[config.mk]
export PLATFORM = asap7
export DESIGN_NAME = sprite_line_scan
export DESIGN_NICKNAME = d
export VERILOG_FILES = /design/src/rtl/sprscan_pkg.sv /design/src/rtl/sprscan_eval.sv /design/src/rtl/sprite_line_scan.sv
export SDC_FILE = /design/constraint.sdc
export NUM_CORES = 1
export LEC_CHECK = 0
export BUFFER_PORTS_ARGS = -buffer_cell BUFx2_ASAP7_75t_R
export CELL_PAD_IN_SITES_DETAIL_PLACEMENT = 0
export CELL_PAD_IN_SITES_GLOBAL_PLACEMENT = 1
export CORE_ASPECT_RATIO = 0.6
export CORE_MARGIN = 1
export CORE_UTILIZATION = 45
export CORNER = TC
export CTS_CLUSTER_DIAMETER = 20
export CTS_CLUSTER_SIZE = 40
export DETAILED_ROUTE_END_ITERATION = 10
export PLACE_DENSITY_LB_ADDON = 0.1
export SLEW_MARGIN = 20
export SYNTH_ARGS = -nofsm -noshare
export SYNTH_HDL_FRONTEND = slang
export SYNTH_SLANG_ARGS = --single-unit
[constraint.sdc]
# times in ps, capacitances in fF
create_clock -name clk -period 851 [get_ports clk]
set_input_delay 170.2 -clock clk [delete_from_list [all_inputs] [get_ports clk]]
set_output_delay 170.2 -clock clk [all_outputs]
set_load 1 [all_outputs]
[src/rtl/sprscan_pkg.sv]
// sprscan_pkg: shared types and constants for the per-scanline sprite scheduler.
package sprscan_pkg;
  localparam int NUM_SPRITES = 64;
  localparam int LINE_W = 8;
  typedef enum logic [1:0] {ST_IDLE, ST_SCAN, ST_DRAIN} state_e;
  typedef struct packed {
    logic [8:0] x;
    logic [8:0] idx;
    logic [2:0] row;
    logic [1:0] palette;
    logic       prio;
    logic       hflip;
  } entry_t;
endpackage

[src/rtl/sprscan_eval.sv]
// sprscan_eval: combinational hit test and row/tile-index resolution for one sprite.
import sprscan_pkg::*;
module sprscan_eval (
  input  logic [LINE_W-1:0] line_i,
  input  logic [7:0]        spr_y_i,
  input  logic [8:0]        spr_idx_i,
  input  logic              spr_enable_i,
  input  logic              spr_h16_i,
  input  logic              spr_vflip_i,
  output logic              hit_o,
  output logic [8:0]        idx_o,
  output logic [2:0]        row_o
);
  logic [7:0] row8;
  logic [3:0] r4;
  always_comb begin
    row8 = line_i - spr_y_i;
    hit_o = spr_enable_i && row8 < (spr_h16_i ? 8'd16 : 8'd8);
    r4 = spr_vflip_i ? (spr_h16_i ? 4'd15 : 4'd7) - row8[3:0] : row8[3:0];
    idx_o = spr_idx_i + 9'(r4[3]);
    row_o = r4[2:0];
  end
endmodule

[src/rtl/sprite_line_scan.sv]
// sprite_line_scan: sweeps the 64-entry attribute RAM each line and streams hits to the renderer.
// Optional per-line hit limit enabled by defining SPRSCAN_LIMIT_EN.
import sprscan_pkg::*;
module sprite_line_scan #(
  parameter int MAX_PER_LINE = 16
) (
  input  logic              clk,
  input  logic              reset_n,
  input  logic              line_start,
  input  logic [LINE_W-1:0] line,
  output logic [5:0]        spr_sel,
  input  logic [8:0]        spr_x,
  input  logic [7:0]        spr_y,
  input  logic [8:0]        spr_idx,
  input  logic              spr_enable,
  input  logic              spr_priority,
  input  logic              spr_h16,
  input  logic              spr_vflip,
  input  logic              spr_hflip,
  input  logic [1:0]        spr_palette,
  output logic              out_valid,
  input  logic              out_ready,
  output logic [8:0]        out_x,
  output logic [8:0]        out_idx,
  output logic [2:0]        out_row,
  output logic [1:0]        out_palette,
  output logic              out_priority,
  output logic              out_hflip,
  output logic              busy,
  output logic              done,
  output logic              overflow
);
`ifdef SPRSCAN_LIMIT_EN
  localparam bit LIMIT_EN = 1'b1;
`else
  localparam bit LIMIT_EN = 1'b0;
`endif
  localparam int CNT_W = $clog2(MAX_PER_LINE + 2);
  state_e            state_q, state_d;
  logic [5:0]        sel_q, sel_d;
  logic [LINE_W-1:0] line_q, line_d;
  entry_t            out_q, out_d;
  logic              valid_q, valid_d;
  logic              ovf_q, ovf_d;
  logic [CNT_W-1:0]  cnt_q, cnt_d;
  logic              hit, full;
  logic [8:0]        ev_idx;
  logic [2:0]        ev_row;
  sprscan_eval u_eval (
    .line_i       (line_q),
    .spr_y_i      (spr_y),
    .spr_idx_i    (spr_idx),
    .spr_enable_i (spr_enable),
    .spr_h16_i    (spr_h16),
    .spr_vflip_i  (spr_vflip),
    .hit_o        (hit),
    .idx_o        (ev_idx),
    .row_o        (ev_row)
  );
  // Without the limit build, full is constant 0 so the counter and overflow flag fold away.
  assign full = LIMIT_EN && cnt_q == CNT_W'(MAX_PER_LINE);
  always_ff @(posedge clk or negedge reset_n) begin
    if (!reset_n) begin
      state_q <= ST_IDLE;
      sel_q <= '0;
      line_q <= '0;
      out_q <= '0;
      valid_q <= 1'b0;
      ovf_q <= 1'b0;
      cnt_q <= '0;
    end else begin
      state_q <= state_d;
      sel_q <= sel_d;
      line_q <= line_d;
      out_q <= out_d;
      valid_q <= valid_d;
      ovf_q <= ovf_d;
      cnt_q <= cnt_d;
    end
  end
  always_comb begin
    state_d = state_q;
    sel_d = sel_q;
    line_d = line_q;
    out_d = out_q;
    valid_d = valid_q && !out_ready;
    ovf_d = ovf_q;
    cnt_d = cnt_q;
    done = state_q == ST_DRAIN && !valid_q;
    if (line_start) begin
      state_d = ST_SCAN;
      sel_d = '0;
      line_d = line;
      valid_d = 1'b0;
      ovf_d = 1'b0;
      cnt_d = '0;
    end else if (state_q == ST_SCAN && (!valid_q || out_ready)) begin
      sel_d = sel_q + 6'd1;
      state_d = sel_q == 6'(NUM_SPRITES - 1) ? ST_DRAIN : ST_SCAN;
      if (hit && full) begin
        ovf_d = 1'b1;
        state_d = ST_DRAIN;
      end else if (hit) begin
        out_d = '{x: spr_x, idx: ev_idx, row: ev_row, palette: spr_palette,
                  prio: spr_priority, hflip: spr_hflip};
        valid_d = 1'b1;
        cnt_d = cnt_q + CNT_W'(1);
      end
    end else if (done) begin
      state_d = ST_IDLE;
    end
  end
  assign spr_sel = sel_q;
  assign out_valid = valid_q;
  assign out_x = out_q.x;
  assign out_idx = out_q.idx;
  assign out_row = out_q.row;
  assign out_palette = out_q.palette;
  assign out_priority = out_q.prio;
  assign out_hflip = out_q.hflip;
  assign busy = state_q != ST_IDLE;
  assign overflow = ovf_q;
endmodule

* Yosys cells after proc, flatten, opt, wreduce, memory -nomap -nowiden
Cells that the tools add are included.
W data, S select, Z words.
** Operators by class
- Add/subtract/negate cells :: 4
- $lt $le $gt $ge :: 1
- Equal/unequal tests :: 3
- Multiplexer cells :: 13
- Bitwise gates (word level) :: 1
- Reduce and logical (&&, ||, !) cells :: 11
** Operators by type and width (count)
- $mux W6 :: 2
- $add A9 B1 Y9 :: 1
- $lt A8 B8 Y1 :: 1
- $mux W2 :: 4
- $mux W4 :: 2
- $sub A8 B8 Y8 :: 1
- $add A6 B1 Y6 const B :: 1
- $eq A6 B6 Y1 const B :: 1
- $mux W5 :: 1
- $logic_and A1 B1 Y1 :: 4
- $mux W1 :: 4
- $reduce_bool A2 Y1 :: 2
- $sub A4 B4 Y4 :: 1
- $reduce_and A3 Y1 :: 1
- $reduce_bool A3 Y1 :: 1
- $eq A2 B1 Y1 const B :: 1
- $eq A2 B2 Y1 const B :: 1
- $logic_not A1 Y1 :: 2
- $logic_or A1 B1 Y1 :: 1
- $not A1 Y1 :: 1
** Storage, ports and cells
- Register bits after elaboration :: 43
- Bits of input ports :: 45
- Output and inout bits :: 35
- Logic and storage cells :: 44

* Logic depth before layout (Yosys ltp)
Gate-level depths: netlist of the first run.
- Depth after elaboration :: 6
- Mapped depth :: 11
- Mapped depth without buffers :: 9

* Cells and area by module
Synthesis of the first run repeated with hierarchy kept, for this count alone.
** Unflattened totals
- Cells, all modules :: 289
- Area, all modules :: 39.337 um^2
** Modules (own cells, without submodules)
- sprite_line_scan :: instances 1, cells each 189, area each 28.052 um^2, sequential area each 15.921 um^2
- sprscan_eval :: instances 1, cells each 100, area each 11.285 um^2, sequential area each 0.000 um^2

* Least setup slack after synthesis of the first run
OpenSTA, ideal clock, no wires.
- Path type :: input to register
- From :: in spr_y[0]
- To :: reg out_q (netlist bit out_idx[4])
- Library setup time :: 18.8 ps
- Data arrival time :: 457.3 ps
- Required time :: 832.2 ps
- Slack :: 374.9 ps
- Cell stages on the path :: 11
- Buffers on the path :: 2
- Path through :: NAND2x1 FAx1 OA22x2 AO22x2 XNOR2x1 OR4x1 OR5x1 BUFx6f BUFx12f NAND2x1 OA21x2
** Between the ends
- Cells in the longest elaborated chain, start to end :: 4
- Elaborated cells between the ends (all ways) :: 7
- Those cells by class :: 3 x add/sub; 1 x order compare; 1 x mux; 2 x reduce/logical
** Ends and longest elaborated chain
- start: declaration :: RTL line sprite_line_scan.sv:13 : input logic [7:0] spr_y,
- $sub A8 B8 Y8 (*) :: RTL line sprscan_eval.sv:17 : row8 = line_i - spr_y_i;
- $sub A4 B4 Y4 / $lt A8 B8 Y1 (equally long branches) :: RTL line sprscan_eval.sv:19, sprscan_eval.sv:18
- $mux W4 / $logic_and A1 B1 Y1 (equally long branches) :: RTL line sprscan_eval.sv:19, sprscan_eval.sv:18
- $add A9 B1 Y9 / $reduce_and A3 Y1 (equally long branches)
- end signal: assignment :: RTL line sprite_line_scan.sv:75 : out_q <= out_d;
- end: declaration :: RTL line sprite_line_scan.sv:42 : entry_t out_q, out_d;
Every way passes the cells marked *; elsewhere a longest branch is shown, timed or not.
A chain may end at the register's enable or synchronous reset.

* Final worst setup path of the first run
- From :: in spr_y[0]
- To :: reg out_q (netlist bit out_hflip)
** Between the ends
- Cells in the longest elaborated chain, start to end :: 4
** Ends and longest elaborated chain
- $sub A8 B8 Y8 :: RTL line sprscan_eval.sv:17
- $lt A8 B8 Y1 :: RTL line sprscan_eval.sv:18 : hit_o = spr_enable_i && row8 < (spr_h16_i ? 8'd16 : 8'd8);
- $logic_and A1 B1 Y1 :: RTL line sprscan_eval.sv:18
- $reduce_and A3 Y1 (no line)
Every way passes these cells.

==> results of run 1 <==
[state kept, by name (all words and copies together) (netlist names), 2 cells and up]
name and cells:
out_palette 2, spr_sel 6, state_q 2, out_row 3, out_idx 9, out_x 9, line_q 8
[where the power goes]
group	internal (mW)	switching, mW	leakage, nW
clock	0.0129	0.0223	0.952
sequential	0.0782	0.0141	7.71
combinational	0.0508	0.0343	24.1
[worst paths after layout]
path | endpoint | start | slack, ps
setup / recovery | out_hflip | spr_y[0] | 347
hold / removal | out_idx[0] | out_idx[0] | 68
setup reg to reg | out_hflip | line_q[0] | 386
hold reg to reg | out_idx[0] | out_idx[0] | 68
max in group asynchronous | out_priority | reset_n | 666
min in group asynchronous | out_idx[0] | reset_n | 142
[through the flow]
stage	cell area, um^2	setup slack [ps]	power (mW)	hold slack (ps)
after global placement	45.21	303.2	0.1790	70.09
after floorplan	39.80	374.9	0.1527	68.37
after detailed placement	45.21	293.5	0.1797	69.92
final	46.23	346.8	0.2126	68.12
after global routing	46.23	339.4	0.2208	71.60
after CTS	46.23	353.8	0.2141	69.01
[Yosys cell counts (2+ instances only)]
master,number
NAND3x1,2
OAI21x1,2
OA211x2,2
BUFx12f,3
XNOR2x2,9
INVx1,43
MAJx2,2
OR4x1,4
OA21x2,27
AO21x1,13
AOI21x1,3
NOR2x1,14
AND4x1,3
BUFx2,5
BUFx6f,3
AO22x1,2
NAND2x1,33
DFFASRHQNx1,42
XOR2x2,11
AND3x1,12
OR2x2,5
OR3x1,6
BUFx3,2
AND2x2,5
[layer usage]
layer | GRT usage | share of wire | up-vias
M1 | - | - | 1042
M2 | 0.1698 | 0.44 | 1413
M3 | 0.1208 | 0.40 | 157
M4 | 0.03273 | 0.11 | 50
M5 | 0.02563 | 0.050 | 0
M6 | 0 | 0 | 0
M7 | 0 | 0 | -
[cell type report]
| type | instances | area share |
|---|---|---|
| multi-input combinational | 168 | 0.3945 |
| sequential | 42 | 0.3444 |
| inverter | 43 | 0.04068 |
| timing repair buffer | 79 | 0.1249 |
| tie | 43 | 0.04068 |
| tap | 52 | 0.03280 |
| clock inverter | 3 | 0.01104 |
| clock buffer | 5 | 0.01104 |
[kinds of logic after synthesis]
| kind of cell | Yosys count |
|---|---|
| buffers and inverters | 57 |
| DFF | 42 |
| xor gates and xnor gates | 21 |
| adders and majority gates | 3 |
| and+or+nand+nor | 87 |
| AOI/OAI and AO/OA | 57 |
| other | 2 |
[worst min-delay path: stages, from the launching register on]
cell,delay [ps]
DFFASRHQNx1,56
INVx1,10
AO21x1,21
==> results.cfg, run 1 <==
[synthesis]
seq_area_frac_synth = 0.4189
ys_ff_latch = 42
synth.distinct_cells = 40
yosys.area_share.simple = 0.2102
synth_area_leader_cell = DFFASRHQNx1
synth-xor-area-share = 0.08899
synthFlopType = DFFASRHQNx1
synth_compound_area_frac = 0.1684
synth_area_um2 = 38.01
netlist_instances = 269
yosysTopAreaCellShare = 0.4189
synthTopCellsByArea = DFFASRHQNx1 42%, NAND2x1 7.6%, OA21x2 7.2%
synth_comb_area_leader = simple AND/OR/NAND/NOR gates
synth_warnings = 1
async_flop_share = 1.000
synthAdderAreaFrac = 0.01227
syn_avg_cell_area_um2 = 0.1413

[pwr]
p_leak_nw = 32.75
ir_drop_mv = 0.9457
powerDensity_nw_per_um2 = 4598

[worst_hold_path]
hp-class = flop to flop
hold_depth = 2

[die]
die_w_um = 13.86
fp.dieArea_um2 = 126.4
core_area_um2 = 83.02
start_util = 0.4578
io_pins = 80
die_h_um = 9.118
fp-row-count = 26

[sta]
fin_worst_skew_ps = 3.815
rsz0062_at_grt = false
fmax_ghz = 1.984
setup_viol = 0
fin_crit_sh = 0.5924
tns_ps = 0
report.final.slew_viol_count = 0
relSlewSlack = 0.4083
hold_viol = 0
min_period_ps = 504.2
tightest_slew_ps = 189.4

[finish]
mostFrequentLayoutCells = 78 x BUFx2, 43 x INVx1, 42 x DFFASRHQNx1, 42 x TIEHIx1, 33 x NAND2x1
finalNonFillerCells = 435
area_growth_pct = 21.63
final_common_cell = BUFx2
multi_input_area_um2 = 18.24
final_core_util = 0.5569
drive_above_1_share = 0.3995
antennaDiodeCount = 0
n_fill_cell = 496
regArea_um2 = 15.92
nNetsFinal = 428

[global_routing]
grt_pass1_wl_mm = 1.145
grt-ovfl-total = 0
first_global_vias = 2557
grt_max_degree = 52
track_usage = 0.07083

[clock_network]
clk_pin_slew_ps = 28
post-cts-setup-buffer-count = 0
holdBufCountCts = 0
post_cts_resized = 0
cts_root_buf = BUFx4
cts.sinks = 42
cts.path.max_buffers = 2
cts_tree = done
clk_latency_ps = 58
htreeDepth = 2
numCtsBuffers = 5

[setup_path]
path_buf_inv = 2
r2r_cells = 10
cpMaxStageDelayCell = BUFx3
cp-start-kind = input pin
worstSetupPathType = input pin to flop
cp.depth = 11
cpLargestDelayFamily = simple AND/OR/NAND/NOR gates
path_common_cell = NAND2x1
arrival_ps = 544
crit_path_end_kind = flop
worstPathRequired_ps = 891
slowest_delay_ps = 60
crit_chain = BUFx2, NAND2x1, FAx1, OA22x2, AO22x2, XNOR2x1, OR4x1, OR5x1, BUFx3, NAND2x1, OA21x2
path_max_fanout = 51

[route]
drc_errors = 0
first_pass_iters = 4
m4_length_um = 75
m2_length_um = 310
vias = 2662
dr_wl_m3_um = 283
drt-initial-drc-count = 50
routed_wl_um = 705
wl_per_cell_um = 1.621
via_per_inst = 6.120
ant_nets = 0

[placed_design]
io_buffer_count = 78
place_congestion = 0.5077
dpl.hpwl_um = 545.4
placed_cells = 427

[run]
drv_cap = 0

[outcome]
status = complete, no violations
Power figures use the tool's default switching activity.
==> run 2, diff against run 1 <==
--- a/config.mk
+++ b/config.mk
@@ -10,7 +10,7 @@
 export CELL_PAD_IN_SITES_GLOBAL_PLACEMENT = 1
 export CORE_ASPECT_RATIO = 0.6
 export CORE_MARGIN = 1
-export CORE_UTILIZATION = 45
+export CORE_UTILIZATION = 42
 export CORNER = TC
 export CTS_CLUSTER_DIAMETER = 20
 export CTS_CLUSTER_SIZE = 40
==> constraint.sdc (replaced) <==
# times in ps, capacitances in fF
create_clock -name clk -period 525 [get_ports clk]
set_input_delay 105 -clock clk [delete_from_list [all_inputs] [get_ports clk]]
set_output_delay 105 -clock clk [all_outputs]
set_load 1 [all_outputs]
==> run 2 against run 1 <==
  * Routed wire length increased by 1.7%
  * Global-route usage fell by 0.38 points
  * Sequential share of layout area up 0.16 points
  * Cell count stayed put
  * Worst hold slack worse by 4.5 ps
  * Clock power rose by 53%
  * Combinational power grew 62%
  * Cell area down 0.47%
  * Flip-flop and latch count did not move
  * Critical path depth shrank 1
  * First-iteration DRC count rose by 10%
  * Critical path type is now flop to flop
  * Critical endpoint is now out_x[7]
==> results.cfg, run 2 (synthesis gave the netlist of run 1 again) <==
[setup_path]
cp-start-kind = flop
crit_path_end_kind = flop
worstSetupPathType = flop to flop
reg2reg_slack_ps = 89
r2r-start = line_q[0]
r2r_cells = 10
path_max_fanout = 51
timing.rr.end = out_x[7]
arrival_ps = 477
worstPathRequired_ps = 566

[clock_network]
clk_latency_ps = 57
holdBufCountCts = 0
cts.sinks = 42
post_cts_resized = 0
cts_root_buf = BUFx4
numCtsBuffers = 5
cts_tree = done
post-cts-setup-buffer-count = 0
cts.path.max_buffers = 2
htreeDepth = 2
clk_pin_slew_ps = 26

[route]
wl_per_cell_um = 1.648
first_pass_iters = 2
routed_wl_um = 717
dr_wl_m3_um = 271
m4_length_um = 70
drt-initial-drc-count = 55
ant_nets = 0
drc_errors = 0
vias = 2706
via_per_inst = 6.221
m2_length_um = 325

[global_routing]
grt-ovfl-total = 0
grt_max_degree = 52
track_usage = 0.06707
first_global_vias = 2474
grt_pass1_wl_mm = 1.153

[worst_hold_path]
hp-class = input pin to flop
min_to = line_q[7]
hold_depth = 2
hold_start = line[7]

[sta]
tns_ps = 0
min_period_ps = 435.6
worst_hold_slack_ps = 63.63
tightest_slew_ps = 191.6
setup_viol = 0
fin_crit_sh = 0.8297
report.final.slew_viol_count = 0
hold_viol = 0
fmax_ghz = 2.296
rsz0062_at_grt = false
fin_worst_skew_ps = 2.791
relSlewSlack = 0.4011

[finish]
area_growth_pct = 21.06
n_fill_cell = 510
finalInstanceArea_um2 = 46.01
drive_above_1_share = 0.3995
final_core_util = 0.5371
mostFrequentLayoutCells = 79 x BUFx2, 43 x INVx1, 42 x DFFASRHQNx1, 42 x TIEHIx1, 33 x NAND2x1
final_common_cell = BUFx2
antennaDiodeCount = 0
nNetsFinal = 428
finalNonFillerCells = 435

[placed_design]
placed_cells = 427
io_buffer_count = 78
post_dp_cell_area_um2 = 45.27
dpl.hpwl_um = 543.6
place_congestion = 0.5215

[die]
die_h_um = 9.369
fp-row-count = 26
fp.dieArea_um2 = 133.8
core_area_um2 = 85.67
die_w_um = 14.28
io_pins = 80
start_util = 0.4437

[pwr]
p_leak_nw = 32.85
powerDensity_nw_per_um2 = 7417
ir_drop_mv = 1.704

[run]
drv_cap = 0

[outcome]
status = complete, no violations
run 2: cell count changes in the layout (fill, tap and decap cells not counted):
cell and change:
CKINVDCx6p67 -1, BUFx6f +1, BUFx3 -1, BUFx2 +1
run 2: final cells by class:
cell class	instances	area, um^2	share of cell area
Clock buffer	6	0.5832	0.01267
Clock inverter	2	0.1604	0.003485
Inverter	43	1.881	0.04087
Multi-Input combinational cell	168	18.24	0.3964
Sequential cell	42	15.92	0.3460
Tap cell	52	1.516	0.03295
Tie cell	43	1.881	0.04087
Timing Repair Buffer	79	5.832	0.1267
run 2: power by group:
| part | leakage (nW) | switching, mW | internal (mW) |
|---|---|---|---|
| clock network | 0.844 | 0.0330 | 0.0209 |
| logic | 24.3 | 0.0557 | 0.0824 |
| registers | 7.71 | 0.0223 | 0.127 |
run 2: metal layers:
metal  part of all wire  global-route usage  vias up
M3                 0.38             0.09591      147
M6                    0                   0        0
M4                0.098             0.03448       53
M1                    -                   -     1042
M5                0.070             0.03401        0
M2                 0.45              0.1706     1464
M7                    0                   0        -
run 2: worst max path at each step:
stage | slack [ps] | depth (start not counted) | endpoint | startpoint
after CTS | 100 | 10 | out_x[6] | line_q[0]
after detailed placement | 62 | 11 | out_x[6] | spr_y[0]
after floorplan | 114 | 11 | out_idx[4] | spr_y[0]
after global placement | 71 | 11 | out_palette[1] | spr_y[0]
after global routing | 74 | 10 | out_hflip | line_q[0]
final | 89 | 10 | out_x[7] | line_q[0]
run 2: stage by stage:
stage	worst slack (ps)	power, mW
final	89.43	0.3413
after CTS	99.71	0.3441
after global routing	73.83	0.3547
after global placement	71.43	0.2905
after floorplan	114.1	0.2474
after detailed placement	62.38	0.2910
run 2: critical path, stage by stage, from the launching register on:
cell and delay (ps):
DFFASRHQNx1 80, NAND2x1 28, FAx1 31, OA22x2 36
AO22x2 29, XNOR2x1 20, OR4x1 38, OR5x1 50
BUFx6f 37, NAND2x1 25, OA21x2 24
==> run 3, diff against run 2 <==
--- a/config.mk
+++ b/config.mk
@@ -10,7 +10,7 @@
 export CELL_PAD_IN_SITES_GLOBAL_PLACEMENT = 1
 export CORE_ASPECT_RATIO = 0.6
 export CORE_MARGIN = 1
-export CORE_UTILIZATION = 42
+export CORE_UTILIZATION = 38
 export CORNER = TC
 export CTS_CLUSTER_DIAMETER = 20
 export CTS_CLUSTER_SIZE = 40
==> constraint.sdc (replaced) <==
# times in ps, capacitances in fF
create_clock -name clk -period 390 [get_ports clk]
set_input_delay 78 -clock clk [delete_from_list [all_inputs] [get_ports clk]]
set_output_delay 78 -clock clk [all_outputs]
set_load 1 [all_outputs]
==> run 3 against run 2 <==
  * The flow now finishes with violations (setup timing)
  * Setup slack got worse by 93 ps
  * Combinational power up 40%
  * Clock skew rose by 0.89 ps
  * Clock power grew 50%
  * Largest power group unchanged
==> results.cfg, run 3 (synthesis gave the netlist of run 1 again) <==
[route]
drt-initial-drc-count = 62
routed_wl_um = 776
ant_nets = 0
drc_errors = 0
first_pass_iters = 3
wl_per_cell_um = 1.702
vias = 2792
via_per_inst = 6.123

[clock_network]
htreeDepth = 2
cts_root_buf = BUFx4
clk_pin_slew_ps = 26
cts_tree = done
cts.sinks = 42
cts.path.max_buffers = 2
numCtsBuffers = 5
holdBufCountCts = 0
clk_latency_ps = 57

[placed_design]
placed_cells = 441
io_buffer_count = 78
post_dp_cell_area_um2 = 46.32
place_congestion = 0.5478
dpl.hpwl_um = 555.9

[pwr]
power.total_mw = 0.4746
ir_drop_mv = 2.505
clock_power_share = 0.170
sw_frac_of_total = 0.3187
pwr-share-seq = 0.422
p_comb_frac = 0.407
powerDensity_nw_per_um2 = 9858
p_int_mw = 0.3233
p_leak_nw = 36.77
switchingPower_mw = 0.1512

[setup_path]
cp-startpoint = line_q[0]
slowest_delay_ps = 68
cpLargestDelayFamily = compound AO/OA/AOI/OAI gates
cp-start-kind = flop
worstSetupPathType = flop to flop
path_buf_inv = 2
r2r-start = line_q[0]
worstPathRequired_ps = 432
path_max_fanout = 11
crit_chain = NAND2x1, FAx1, OA22x2, BUFx3, AOI221x1, OA21x2, NOR3x1, OR5x1, BUFx6f, NAND2x1, OA21x2
arrival_ps = 435
crit_path_end_kind = flop
cpMaxStageDelayCell = DFFASRHQNx1

[sta]
hold_viol = 0
finalWorstSetupSlack_ps = -3.256
fin_worst_skew_ps = 3.685
report.final.slew_viol_count = 0
tightest_slew_ps = 193.1
worst_hold_slack_ps = 36.93
min_period_ps = 393.3
relSlewSlack = 0.3965
setup_viol = 19
fmax_ghz = 2.543
fin_crit_sh = 1.008
rsz0062_at_grt = true

[die]
fp.dieArea_um2 = 145.3
die_w_um = 14.91
core_area_um2 = 97.16
fp-row-count = 28
start_util = 0.3912
io_pins = 80
die_h_um = 9.747

[global_routing]
grt-ovfl-total = 0
track_usage = 0.06396
first_global_vias = 2562
grt_max_degree = 43
grt_pass1_wl_mm = 1.205

[finish]
drive_above_1_share = 0.4300
finalNonFillerCells = 456
area_growth_pct = 26.66
nNetsFinal = 445
mostFrequentLayoutCells = 79 x BUFx2, 42 x INVx1, 42 x DFFASRHQNx1, 42 x TIEHIx1, 32 x NAND2x1
antennaDiodeCount = 0
finalInstanceArea_um2 = 48.14
final_common_cell = BUFx2
final_core_util = 0.4955

[worst_hold_path]
hold_start = line[4]
hp-class = input pin to flop

[outcome]
status = complete, but fails checks
violations = setup timing

[run]
drv_cap = 0
[run 3: final cells by class]
cell class                 instances  area, um^2
fill                             552       49.02
clock buffer                       7      0.7582
clock inverter                     1      0.1166
inverter                          43       1.895
tap                               56       1.633
multi-input combinational        168       18.30
sequential                        42       15.92
tie                               43       1.881
timing repair buffer              96       7.640
[run 3: layer usage]
layer	part of all wire	up-vias	global-route usage	routed length, um
M1	-	1076	-	-
M2	0.48	1509	0.1643	370
M3	0.37	162	0.09507	288
M4	0.093	45	0.03070	72
M5	0.058	0	0.02903	45
M6	0	0	0	0
M7	0	-	0	0
[run 3: worst reg2reg max path: stages, from the launching register on]
cell and delay [ps]:
DFFASRHQNx1 68, NAND2x1 22, FAx1 27, OA22x2 34, BUFx3 19, AOI221x1 25
OA21x2 33, NOR3x1 16, OR5x1 58, BUFx6f 34, NAND2x1 20, OA21x2 23
[run 3: metrics by stage]
step | TNS [ps] | setup slack [ps]
2_1_floorplan | 0 | 0.8953
3_3_place_gp | -539.7 | -23.96
3_5_place_dp | -693.3 | -30.47
4_1_cts | -42.42 | -4.138
5_1_grt | -398.3 | -19.06
6_report | -34.53 | -3.256
[run 3: power by group through the flow]
stage	registers (mW)	logic, mW	clock network [mW]
2_1_floorplan	0.199	0.134	0
5_1_grt	0.203	0.205	0.0865
3_3_place_gp	0.204	0.191	0
3_5_place_dp	0.203	0.193	0
6_report	0.201	0.193	0.0807
4_1_cts	0.200	0.193	0.0824
[run 3: timing repair]
action	CTS	global route
endpoints found under the setup margin	23	25
pin swaps	0	6
gates resized for setup	2	11
hold endpoints to repair	0	0
cloned	0	5
setup buffers	0	2
[run 3: path summary, 6_finish.rpt]
kind | slack [ps] | cells after the start | to
setup / recovery | -3 | 11 | out_x[3]
hold / removal | 37 | 2 | line_q[4]
setup reg to reg | -3 | 11 | out_x[3]
hold reg to reg | 70 | 2 | out_row[1]
max in group asynchronous | 297 | 1 | line_q[5]
min in group asynchronous | 51 | 1 | out_palette[1]
